**src/rtl/uart_tx_scheduler_pkg.sv**
```systemverilog
// Shared definitions for the UART TX scheduler: state encodings, requester IDs
// and how many bytes each requester contributes to a transfer.
package uart_tx_scheduler_pkg;

  typedef enum logic [1:0] {
    IDLE  = 2'd0,
    DRAIN = 2'd1,
    SEND  = 2'd2
  } sched_state_t;

  typedef enum logic {
    REQ_ALU = 1'b0,
    REQ_RF  = 1'b1
  } req_id_t;

  localparam logic [1:0] ALU_BYTES = 2'd2;
  localparam logic [1:0] RF_BYTES  = 2'd1;

  function automatic logic [1:0] byte_count(input req_id_t id);
    return (id == REQ_ALU) ? ALU_BYTES : RF_BYTES;
  endfunction

endpackage

```
**src/rtl/uart_tx_scheduler_rr_arb2.sv**
```systemverilog
// Two-way round-robin arbiter. Bit 0 is the ALU, bit 1 the register file; the
// pointer remembers the last winner and only moves when the grant is taken.
module rr_arb2
  import uart_tx_scheduler_pkg::*;
(
  input  logic       clk,
  input  logic       rst,
  input  logic [1:0] req,
  input  logic       take,
  output logic [1:0] grant,
  output req_id_t    last
);

  // On a tie the requester that did not win last time is favoured.
  always_comb begin
    grant = 2'b00;
    case (req)
      2'b01:   grant = 2'b01;
      2'b10:   grant = 2'b10;
      2'b11:   grant = (last == REQ_RF) ? 2'b01 : 2'b10;
      default: grant = 2'b00;
    endcase
  end

  // Reset value REQ_RF makes the ALU the first winner of a tie.
  always_ff @(posedge clk or negedge rst) begin
    if (!rst) begin
      last <= REQ_RF;
    end else if (take && (grant != 2'b00)) begin
      last <= grant[1] ? REQ_RF : REQ_ALU;
    end
  end

endmodule

```
**src/rtl/uart_tx_scheduler.sv**
```systemverilog
// Shares one UART TX frame engine between the ALU result path (two bytes, LSB
// first) and the register-file read path (one byte).
module uart_tx_scheduler
  import uart_tx_scheduler_pkg::*;
#(
  parameter int DATA_WIDTH  = 8,
  parameter int ACK_TIMEOUT = 16
) (
  input  logic                    clk,
  input  logic                    rst,
  input  logic                    alu_req,
  input  logic [2*DATA_WIDTH-1:0] alu_data,
  output logic                    alu_ack,
  input  logic                    rf_req,
  input  logic [DATA_WIDTH-1:0]   rf_data,
  output logic                    rf_ack,
  input  logic                    tx_busy,
  output logic                    tx_data_valid,
  output logic [DATA_WIDTH-1:0]   tx_p_data,
  output logic                    sched_busy,
  output logic                    tx_err
);

  localparam int TW = (ACK_TIMEOUT > 1) ? $clog2(ACK_TIMEOUT) : 1;
  localparam logic [TW-1:0] TO_LAST = TW'(ACK_TIMEOUT - 1);

  sched_state_t            state, state_n;
  logic [2*DATA_WIDTH-1:0] buffer, buffer_n;
  logic [1:0]              bytes_left, bytes_n;
  logic [TW-1:0]           to_cnt, to_n;
  logic                    alu_ack_n, rf_ack_n, err_n;
  logic                    take;
  logic [1:0]              grant;
  req_id_t                 src;

  // The arbiter's last-grant pointer doubles as the source of the buffered transfer.
  rr_arb2 u_arb (
    .clk   (clk),
    .rst   (rst),
    .req   ({rf_req, alu_req}),
    .take  (take),
    .grant (grant),
    .last  (src)
  );

  always_ff @(posedge clk or negedge rst) begin
    if (!rst) begin
      state      <= IDLE;
      buffer     <= '0;
      bytes_left <= '0;
      to_cnt     <= '0;
      alu_ack    <= 1'b0;
      rf_ack     <= 1'b0;
      tx_err     <= 1'b0;
    end else begin
      state      <= state_n;
      buffer     <= buffer_n;
      bytes_left <= bytes_n;
      to_cnt     <= to_n;
      alu_ack    <= alu_ack_n;
      rf_ack     <= rf_ack_n;
      tx_err     <= err_n;
    end
  end

  // DRAIN always precedes SEND so the UART finishes any earlier frame first and
  // tx_data_valid drops between the two ALU bytes.
  always_comb begin
    state_n   = state;
    buffer_n  = buffer;
    bytes_n   = bytes_left;
    to_n      = to_cnt;
    alu_ack_n = 1'b0;
    rf_ack_n  = 1'b0;
    err_n     = 1'b0;
    take      = 1'b0;
    case (state)
      IDLE: begin
        if (grant != 2'b00) begin
          take      = 1'b1;
          buffer_n  = grant[1] ? {{DATA_WIDTH{1'b0}}, rf_data} : alu_data;
          bytes_n   = byte_count(grant[1] ? REQ_RF : REQ_ALU);
          alu_ack_n = grant[0];
          rf_ack_n  = grant[1];
          state_n   = DRAIN;
        end
      end
      DRAIN: begin
        if (!tx_busy) begin
          if (bytes_left != 2'd0) begin
            to_n    = '0;
            state_n = SEND;
          end else begin
            state_n = IDLE;
          end
        end
      end
      SEND: begin
        if (tx_busy) begin
          bytes_n = bytes_left - 2'd1;
          state_n = DRAIN;
        end else if (to_cnt == TO_LAST) begin
          err_n   = 1'b1;
          bytes_n = 2'd0;
          state_n = IDLE;
        end else begin
          to_n = to_cnt + TW'(1);
        end
      end
      default: state_n = IDLE;
    endcase
  end

  // Outputs decode registered state only; the upper ALU byte goes out last.
  always_comb begin
    tx_data_valid = (state == SEND);
    sched_busy    = (state != IDLE);
    tx_p_data     = '0;
    if (state == SEND) begin
      if ((src == REQ_ALU) && (bytes_left == 2'd1)) begin
        tx_p_data = buffer[2*DATA_WIDTH-1:DATA_WIDTH];
      end else begin
        tx_p_data = buffer[DATA_WIDTH-1:0];
      end
    end
  end

endmodule

```
**config.mk**
```make
export PLATFORM = ihp-sg13g2
export DESIGN_NAME = uart_tx_scheduler
export DESIGN_NICKNAME = d
export VERILOG_FILES = /design/src/rtl/uart_tx_scheduler_pkg.sv /design/src/rtl/uart_tx_scheduler_rr_arb2.sv /design/src/rtl/uart_tx_scheduler.sv
export SDC_FILE = /design/constraint.sdc
export NUM_CORES = 1
export LEC_CHECK = 0
export ABC_AREA = 1
export CAP_MARGIN = 20
export CELL_PAD_IN_SITES_DETAIL_PLACEMENT = 1
export CELL_PAD_IN_SITES_GLOBAL_PLACEMENT = 1
export CORE_AREA = 20 20 98 101
export DETAILED_ROUTE_END_ITERATION = 8
export DIE_AREA = 0 0 118 121
export DONT_BUFFER_PORTS = 1
export PLACE_DENSITY = 0.74
export SLEW_MARGIN = 20
export SYNTH_ARGS = -nofsm -noshare
export SYNTH_HDL_FRONTEND = slang
export SYNTH_HIERARCHICAL = 1
export SYNTH_SLANG_ARGS = --single-unit
```
**constraint.sdc**
```tcl
create_clock -name clk -period 1.4 [get_ports clk]
set_clock_uncertainty 0.05 [all_clocks]
set_input_delay 0.14 -clock clk [delete_from_list [all_inputs] [get_ports clk]]
set_output_delay 0.14 -clock clk [all_outputs]
set_load 0.05 [all_outputs]
```
* After elaboration in Yosys (flattened, before gate mapping)
Index checks and enable logic that the tools add are counted.
** Storage, ports and cells
- Flip-flop bits (word level) :: 28
- Output and inout port bits :: 13
- Word-level logic and storage cells :: 66
** Operators by class
- Add/sub/neg operators :: 2
- Equality and inequality tests :: 13
- Mux-type cells :: 30
- Bitwise gates (word level) :: 1
- Reductions and logical operators :: 12
** Operators with widths (number)
- 2-bit 2-to-1 mux :: 9
- 16-bit 2-to-1 mux :: 1
- 4-bit 2-to-1 mux :: 4
- 8-bit 2-to-1 mux :: 2
- 2-bit case mux with 3 select lines :: 2
- 1-bit 2-to-1 mux :: 10
- 2-bit inequality test (second input constant) :: 5
- 2-bit nonzero test :: 5
- 4-bit case mux with 2 select lines :: 1
- 2-bit by 1-bit == test with 1-bit output (second input constant) :: 3
- 2-bit == test (second input constant) :: 3
- 3-bit AND reduction :: 2
- 5-bit AND reduction :: 1
- 4-bit by 1-bit adder with 4-bit output (second input constant) :: 1
- 4-bit == test (second input constant) :: 1
- 2-bit case mux with 2 select lines :: 1
- 3-bit by 2-bit inequality test with 1-bit output (second input constant) :: 1
- 1-bit logical AND :: 2
- 2-bit logical NOT :: 1
- 2-bit AND reduction :: 1
- 2-bit by 1-bit subtractor with 2-bit output (second input constant) :: 1
- 1-bit inverter :: 1

* Logic depth before layout (Yosys ltp)
Gate-level depths: netlist of run 1.
- Depth after elaboration :: 6
- Mapped depth :: 9
- Gate-level depth less buffers :: 9

* By module
Netlist of run 1, hierarchy kept.
** Modules (own cells, without submodules)
- uart_tx_scheduler :: instances 1, cells each 181, area an instance 2614.6 um2, seq. area each 1322.7 um2
- rr_arb2 :: instances 1, cells each 10, area an instance 119.8 um2, seq. area each 49.0 um2

* Worst setup path after synthesis of run 1
Ideal clock, no wire load.
- Path type :: register to output
- Start :: reg state[1]
- End :: out tx_p_data[0]
- Data arrival time :: 921 ps
- Data required time :: 1210 ps
- Setup slack :: 289 ps
- Cell stages (with the launch flop) :: 6
- Cells stage by stage :: dfrbpq_1 -> inv_1 -> nor2_1 -> buf_2 -> o21ai_1 -> a21oi_1
** On the way
- Word-level cells in the longest chain between the ends :: 2
** RTL lines
- start: declaration :: line uart_tx_scheduler.sv:27 : sched_state_t state, state_n;
- start signal: assignment :: line uart_tx_scheduler.sv:56 : state <= state_n;
- 2-bit == test
- via tx_data_valid :: line uart_tx_scheduler.sv:18 : output logic tx_data_valid,
- 8-bit 2-to-1 mux :: line uart_tx_scheduler.sv:119 : if (state == SEND) begin
- end: declaration :: line uart_tx_scheduler.sv:19 : output logic [DATA_WIDTH-1:0] tx_p_data,
The timed path passes the listed nets, and every way through them passes these cells.

* Final worst setup path of run 1
- Start :: reg bytes_left[0]
- End :: out tx_p_data[6]
** On the way
- Word-level cells in the longest chain between the ends :: 4
** RTL lines
- start: declaration :: line uart_tx_scheduler.sv:29 : logic [1:0] bytes_left, bytes_n;
- start signal: assignment :: line uart_tx_scheduler.sv:58 : bytes_left <= bytes_n;
- 2-bit by 1-bit == test with 1-bit output :: line uart_tx_scheduler.sv:120 : if ((src == REQ_ALU) && (bytes_left == 2'd1)) begin
- 1-bit logical AND :: line uart_tx_scheduler.sv:120
- 8-bit 2-to-1 mux :: line uart_tx_scheduler.sv:120
- 8-bit 2-to-1 mux :: line uart_tx_scheduler.sv:119
Every way passes these cells.

==> run_results.csv, run 1 <==
group,metric,value,unit
setup_path,regToRegSetupSlack,0.21,ns
grt,grt_usage,5.688,%
floorplan,floorplan.initialDensity,46.51,%
finish,area_delta_synth_final,11.02,%
floorplan,core_area,5879,sq um
synthesis,synth_ff_type,"dfrbpq_1",
floorplan,row_count,20,
synthesis,synth_comb_area_leader,"simple AND/OR/NAND/NOR gates",
route,wl_metal3,2.587,mm
run_status,outcome,"completed",
route,viasPerCell,5.944,
sta,drv_fanout,0,
run,maxCapViolations,0,
clock_network,cts.clk_slew.worst_paths,0.05,ns
place,post-place-ws,0.2019,ns
sta,setup_slack,0.09592,ns
grt,grt_pass1_wl,8.769,mm
synthesis,synthTopCellsByArea,"dfrbpq_1, nand2_1, o21ai_1, a21oi_1, nor2_1",
setup_path,worstPathArrival,1.11,ns
power,power_frac_seq,56.9,%
sta,hold_violations,0,
synthesis,synth_area_per_cell,14.32,sq um
route,wl_per_cell,26.70,um
power,netSwitchingPower,0.9423,mW
route,first_pass_iters,4,
synthesis,yosys.area.top_type,"dfrbpq_1",
power,peakVddDrop,4.527,mV
sta,period_share,93.15,%
clock_network,cts_sinks,28,
synthesis,yosys.area_share.simple,26.14,%
synthesis,yosysWarningCount,4,
synthesis,synth_xor_area_share,0.5309,%
sta,fmax,0.7668,GHz
sta,layout_min_cycle_time,1.304,ns
synthesis,synth_common_cells,"nand2_1, dfrbpq_1, o21ai_1",
setup_path,crit_type,"reg2out",
finish,diodes,0,
setup_path,path_max_fanout,8,
sta,setup_viol,0,
power,powerDensity,943.7,nW/um^2
synthesis,synth_nets,220,
clock_network,htree_num_levels,2,
sta,worstMarginPinSlew,0.2466,ns
setup_path,start_kind,"register",
route,wl_metal2,3.024,mm
sta,finalMaxSlewViolations,0,
power,swShare,32.89,%
grt,grt_overflow,0,
clock_network,cts_buffer_depth,2,
finish,final_nets,245,
floorplan,tapcell.inserted,0,
synthesis,synth_compound_area_share,15.13,%
place,gp_congestion,0.5210,
power,p_clk_share,10.3,%
synthesis,yosys.area.top_type_share,50.17,%
route,drt_iter0_markers,69,
power,power,2.865,mW
floorplan,ios,42,
place,hpwl,4.437,mm
route,metal4_wirelength,103,um
floorplan,dieArea,14280,sq um
floorplan,die_h,121,um
synthesis,ys_seq_elements,28,
power,p_leak,169.3,nW
synthesis,synthCells,191,
synthesis,synth_mux_area_share,0,%
synthesis,yosysMostFrequentCell,"nand2_1",
hold_path,hp-class,"in2reg",
sta,finalSetupTns,0,ns
finish,drive_gt1_share,14.95,%
sta,slew_headroom,90.17,%
floorplan,fp.dieW,118,um
place,portBuffers,0,
synthesis,yosysSeqAreaShare,50.17,%
grt,antenna_found_initial,0,
clock_network,numCtsBuffers,5,
clock_network,cts_tree,"done",
clock_network,clockRootBuffer,"buf_4",
sta,fin_hold_ws,0.005557,ns
route,vias,1272,
route,route.detailed.drc,0,
power,combPwrFrac,32.8,%
clock_network,cts_setup_buffers,0,
grt,grt_max_degree,12,
route,finalWirelength,5.714,mm
grt,first_global_vias,1324,
synthesis,syn-cell-area,2734,sq um
finish,final_cells,214,
clock_network,clk_latency,0.20,ns
place,placed_cells,203,
synthesis,yosysUniqueCellTypes,22,
route,final_antenna_net_count,0,
setup_path,endpoint_kind,"output port",
power,p_int,1.922,mW
setup_path,required,1.21,ns
sta,rsz0062_at_grt,"no",
final cells by class:
| type | instances | area, sq um |
|---|---|---|
| sequential | 28 | 1372 |
| fill | 425 | 2843 |
| inverter | 27 | 163.3 |
| multi-input combinational | 132 | 1147 |
| timing repair buffer | 22 | 281.2 |
| clock buffer | 5 | 72.58 |
power by group through the flow:
stage	clock network, mW	registers [mW]	logic (mW)
finish	0.296	1.63	0.939
global route	0.327	1.65	1.04
CTS	0.301	1.63	0.939
detailed placement	0	1.65	0.911
global placement	0	1.64	0.874
floorplan	0	1.60	0.690
sequential cells by signal, summed over array words and instances (netlist names):
signal / cells
bytes_left: 2
state: 2
buffer: 16
rf_ack: 1
u_arb/last: 1
alu_ack: 1
tx_err: 1
to_cnt: 4
worst paths after layout:
kind / start / to / cells past startpoint
max: bytes_left[0]$_DFFE_PN0P_ / tx_p_data[6] / 7
min: alu_data[15] / buffer[15]$_DFFE_PN0P_ / 2
max reg2reg: u_arb/last$_DFFE_PN1P_ / buffer[5]$_DFFE_PN0P_ / 7
min reg2reg: buffer[9]$_DFFE_PN0P_ / buffer[9]$_DFFE_PN0P_ / 2
max in group asynchronous: rst / buffer[10]$_DFFE_PN0P_ / 2
min in group asynchronous: rst / u_arb/last$_DFFE_PN1P_ / 1
cell families (layout without fill, tap and decap cells):
family          count (synthesis)  in the layout
simple gates                   86             86
flops                          28             28
compound gates                 45             45
buf+inv                        31             54
xor+xnor                        1              1
metal layers:
layer | up-vias | track usage, % | part of all wire (%)
Metal1 | 677 | - | -
Metal2 | 581 | 14.56 | 53
Metal3 | 14 | 8.982 | 45
Metal4 | 0 | 0 | 1.8
Metal5 | - | 0 | 0
critical path: stages (launching register included):
cell	delay, ns
dfrbpq_1	0.22
inv_1	0.07
nor2_1	0.09
nand2b_2	0.11
buf_2	0.14
o21ai_1	0.09
a21oi_1	0.06
buf_4	0.13
cell usage in the layout, fill, tap and decap left out:
master and n:
nand2b_1 9, dfrbpq_1 28, nand3b_1 2, inv_1 22, inv_4 2, nor3_1 2
nand2_1 36, buf_4 7, nand3_1 6, xor2_1 1, dlygate4sd3_1 4, nor2b_2 1
a21oi_2 1, buf_1 9, nor2_2 4, inv_2 3, a21oi_1 18, nand2_2 6
nor2_1 17, buf_2 3, nand2b_2 1, nor2b_1 2, buf_8 4, o21ai_1 26
timing repair:
item,in CTS,in global routing
cloned,0,0
endpoints found under the setup margin,1,4
hold buffers,3,1
endpoints found under the hold margin,11,1
gates resized for setup,1,1
metrics by stage:
step,utilization (%),instance area [sq um]
floorplan,-,2734
global placement,48.95,2878
detailed placement,48.95,2878
CTS,51.08,3003
global route,51.64,3035
finish,51.64,3035
(Power assumes the default switching activity.)
==> run 2, diff against run 1 <==
--- a/config.mk
+++ b/config.mk
@@ -5,15 +5,15 @@
 export SDC_FILE = /design/constraint.sdc
 export NUM_CORES = 1
 export LEC_CHECK = 0
-export ABC_AREA = 1
 export CAP_MARGIN = 20
 export CELL_PAD_IN_SITES_DETAIL_PLACEMENT = 1
 export CELL_PAD_IN_SITES_GLOBAL_PLACEMENT = 1
-export CORE_AREA = 20 20 98 101
+export CORE_AREA = 20 20 96 99
 export DETAILED_ROUTE_END_ITERATION = 8
-export DIE_AREA = 0 0 118 121
+export DIE_AREA = 0 0 116 119
 export DONT_BUFFER_PORTS = 1
-export PLACE_DENSITY = 0.74
+export GPL_TIMING_DRIVEN = 0
+export PLACE_DENSITY = 0.75
 export SLEW_MARGIN = 20
 export SYNTH_ARGS = -nofsm -noshare
 export SYNTH_HDL_FRONTEND = slang
==> run 2 against run 1 <==
  * Synthesized area shrank 3.5%
  * Hold slack gained 0.011 ns
  * Routed wire length grew 3.1%
  * Core utilization grew 1.7 points
  * First-iteration DRC count shrank 32%
  * Critical path depth shrank 2
  * Maximum frequency shrank 0.45%
  * Combinational power shrank 3.2%
  * Sequential share of layout area shrank 0.32 points
  * Non-clock buffer count grew 10
  * Total power grew 1.4%
==> run_results.csv, run 2 <==
group,metric,value,unit
synthesis,yosysUniqueCellTypes,28,
hold_path,hp-class,"in2reg",
synthesis,yosysSeqAreaShare,51.96,%
clock_network,cts.clk_slew.worst_paths,0.05,ns
place,gp_congestion,0.5294,
floorplan,ios,42,
finish,final_nets,229,
setup_path,crit_chain,"inv_1 > nor3_2 > buf_1 > nand2_1 > a21oi_2",
sta,drv_fanout,0,
floorplan,die_h,119,um
setup_path,crit_type,"reg2out",
synthesis,yosys.area.top_type,"dfrbpq_1",
route,finalWirelength,5.889,mm
power,combPwrFrac,31.3,%
grt,first_global_vias,1264,
grt,grt_pass1_wl,8.791,mm
power,p_int,2.005,mW
clock_network,htree_num_levels,2,
sta,layout_min_cycle_time,1.310,ns
route,drt_iter0_markers,47,
clock_network,cts_tree,"done",
floorplan,row_count,20,
synthesis,yosysWarningCount,4,
synthesis,yosys.area.top_type_share,51.96,%
finish,layout_commonest_cell,"dfrbpq_1",
setup_path,worstPathArrival,1.12,ns
place,hpwl,4.380,mm
power,power,2.905,mW
sta,worstMarginPinSlew,0.4038,ns
synthesis,yosysMostFrequentCell,"dfrbpq_1",
grt,grt_overflow,0,
route,viasPerCell,6.071,
power,p_clk_share,10.3,%
sta,period_share,93.57,%
power,swShare,30.96,%
route,route.detailed.drc,0,
setup_path,endpoint_kind,"output port",
setup_path,critPathMaxStageDelay,0.22,ns
finish,mostFrequentLayoutCells,"dfrbpq_1, nand2_1, inv_1",
sta,slew_headroom,83.89,%
synthesis,synth_common_cells,"dfrbpq_1, nand2_1, a21oi_1",
run,maxCapViolations,0,
synthesis,synthTopCellsByArea,"dfrbpq_1, a21oi_1, nand2_1, o21ai_1, inv_1",
setup_path,crit_family,"simple AND/OR/NAND/NOR gates",
grt,antenna_found_initial,0,
floorplan,dieArea,13800,sq um
sta,fmax,0.7634,GHz
synthesis,ys_seq_elements,28,
finish,largest_reg_flops,16,
route,final_antenna_net_count,0,
run_status,outcome,"completed",
sta,rsz0062_at_grt,"no",
floorplan,tapcell.inserted,0,
floorplan,fp.dieW,116,um
synthesis,synth_area_per_cell,15.62,sq um
finish,utilization,53.32,%
power,powerDensity,950.2,nW/um^2
power,p_leak,165.1,nW
floorplan,floorplan.initialDensity,46.04,%
clock_network,numCtsBuffers,5,
setup_path,start_kind,"register",
finish,drive_gt1_share,14.65,%
setup_path,path_buf_inv,2,
finish,area_delta_synth_final,15.81,%
route,wl_per_cell,29.74,um
power,power_frac_seq,58.4,%
route,first_pass_iters,4,
setup_path,required,1.21,ns
grt,grt_max_degree,15,
setup_path,slowest_stage,"a21oi_2",
route,vias,1202,
grt,grt_usage,5.948,%
sta,setup_viol,0,
sta,hold_violations,0,
setup_path,path_max_fanout,5,
clock_network,cts_sinks,28,
floorplan,core_area,5734,sq um
finish,diodes,0,
synthesis,synth_ff_type,"dfrbpq_1",
synthesis,syn-cell-area,2640,sq um
power,netSwitchingPower,0.8993,mW
clock_network,cts_buffer_depth,2,
place,portBuffers,0,
synthesis,synthCells,169,
finish,reg_top3,"buffer: 16 flops, to_cnt: 4 flops",
clock_network,clockRootBuffer,"buf_4",
power,peakVddDrop,10.03,mV
finish,regMostFlops,"buffer",
clock_network,clk_latency,0.19,ns
sta,finalMaxSlewViolations,0,
synthesis,synth_nets,198,
finish,nFillCells,384,
[run 2: layout make-up]
cell class | count | area (sq um) | share of cell area, %
Timing Repair Buffer | 24 | 295.7 | 9.674
Buffer | 8 | 97.98 | 3.205
Multi-Input combinational cell | 113 | 1109 | 36.26
Sequential cell | 28 | 1372 | 44.87
Inverter | 20 | 110.7 | 3.620
Clock buffer | 5 | 72.58 | 2.374
[run 2: cell families (layout without fill, tap and decap cells)]
| logic type | after synthesis | after routing | share of synthesized area, % |
|---|---|---|---|
| AND/OR/NAND/NOR | 62 | 62 | 21.10 |
| AO/OA/AOI/OAI | 49 | 49 | 17.79 |
| flip-flops | 28 | 28 | 51.96 |
| buffers and inverters | 28 | 57 | 7.905 |
| XOR/XNOR | 1 | 1 | 0.5499 |
| multiplexers | 1 | 1 | 0.6874 |
[run 2: timing repair]
action,CTS,global route
resized for setup,3,11
setup endpoints to repair,16,16
setup buffers,0,5
pin swaps,0,2
hold buffers,11,1
endpoints found under the hold margin,22,1
[run 2: worst register-to-register path, stage by stage (launching register included)]
cell	delay, ns
dfrbpq_1	0.21
inv_1	0.10
a21oi_2	0.11
buf_2	0.11
buf_2	0.12
buf_1	0.11
buf_4	0.12
a21oi_1	0.10
o21ai_1	0.10
[run 2: final timing paths]
| path | from | slack [ns] | to | depth (start not counted) |
|---|---|---|---|---|
| min reg2reg | buffer[3]$_DFFE_PN0P_ | 0.25 | buffer[3]$_DFFE_PN0P_ | 2 |
| min in group asynchronous | rst | 0.55 | buffer[10]$_DFFE_PN0P_ | 1 |
| min | alu_req | 0.02 | u_arb/last$_DFFE_PN1P_ | 2 |
| max reg2reg | u_arb/last$_DFFE_PN1P_ | 0.14 | buffer[4]$_DFFE_PN0P_ | 8 |
| max in group asynchronous | rst | 0.41 | tx_err$_DFF_PN0_ | 3 |
| max | u_arb/last$_DFFE_PN1P_ | 0.09 | tx_p_data[5] | 5 |
[run 2: stage by stage]
step                worst slack, ns  TNS (ns)  area, sq um  std cells  hold slack [ns]
detailed placement          -0.1351   -0.7573         2676        174           0.2010
finish                      0.09004         0         3057        198          0.01606
CTS                        -0.09743   -0.6680         2938        190         0.006693
floorplan                    0.3365         0         2640        169           0.1856
global route               0.003118         0         3057        198          0.01121
global placement             0.1662         0         2640        169           0.1984
[run 2: power by group through the flow]
| stage | Clock (mW) | Sequential [mW] | Combinational [mW] |
|---|---|---|---|
| 2_1_floorplan | 0 | 1.66 | 0.663 |
| 3_3_place_gp | 0 | 1.70 | 0.778 |
| 3_5_place_dp | 0 | 1.72 | 0.829 |
| 4_1_cts | 0.308 | 1.70 | 0.869 |
| 5_1_grt | 0.336 | 1.72 | 1.01 |
| 6_report | 0.298 | 1.70 | 0.909 |
[run 2: routing by layer]
layer	vias up	wire length (um)	track usage (%)
Metal3	13	2166	7.894
Metal1	648	-	-
Metal5	-	0	0
Metal2	541	3648	17.29
Metal4	0	75	0
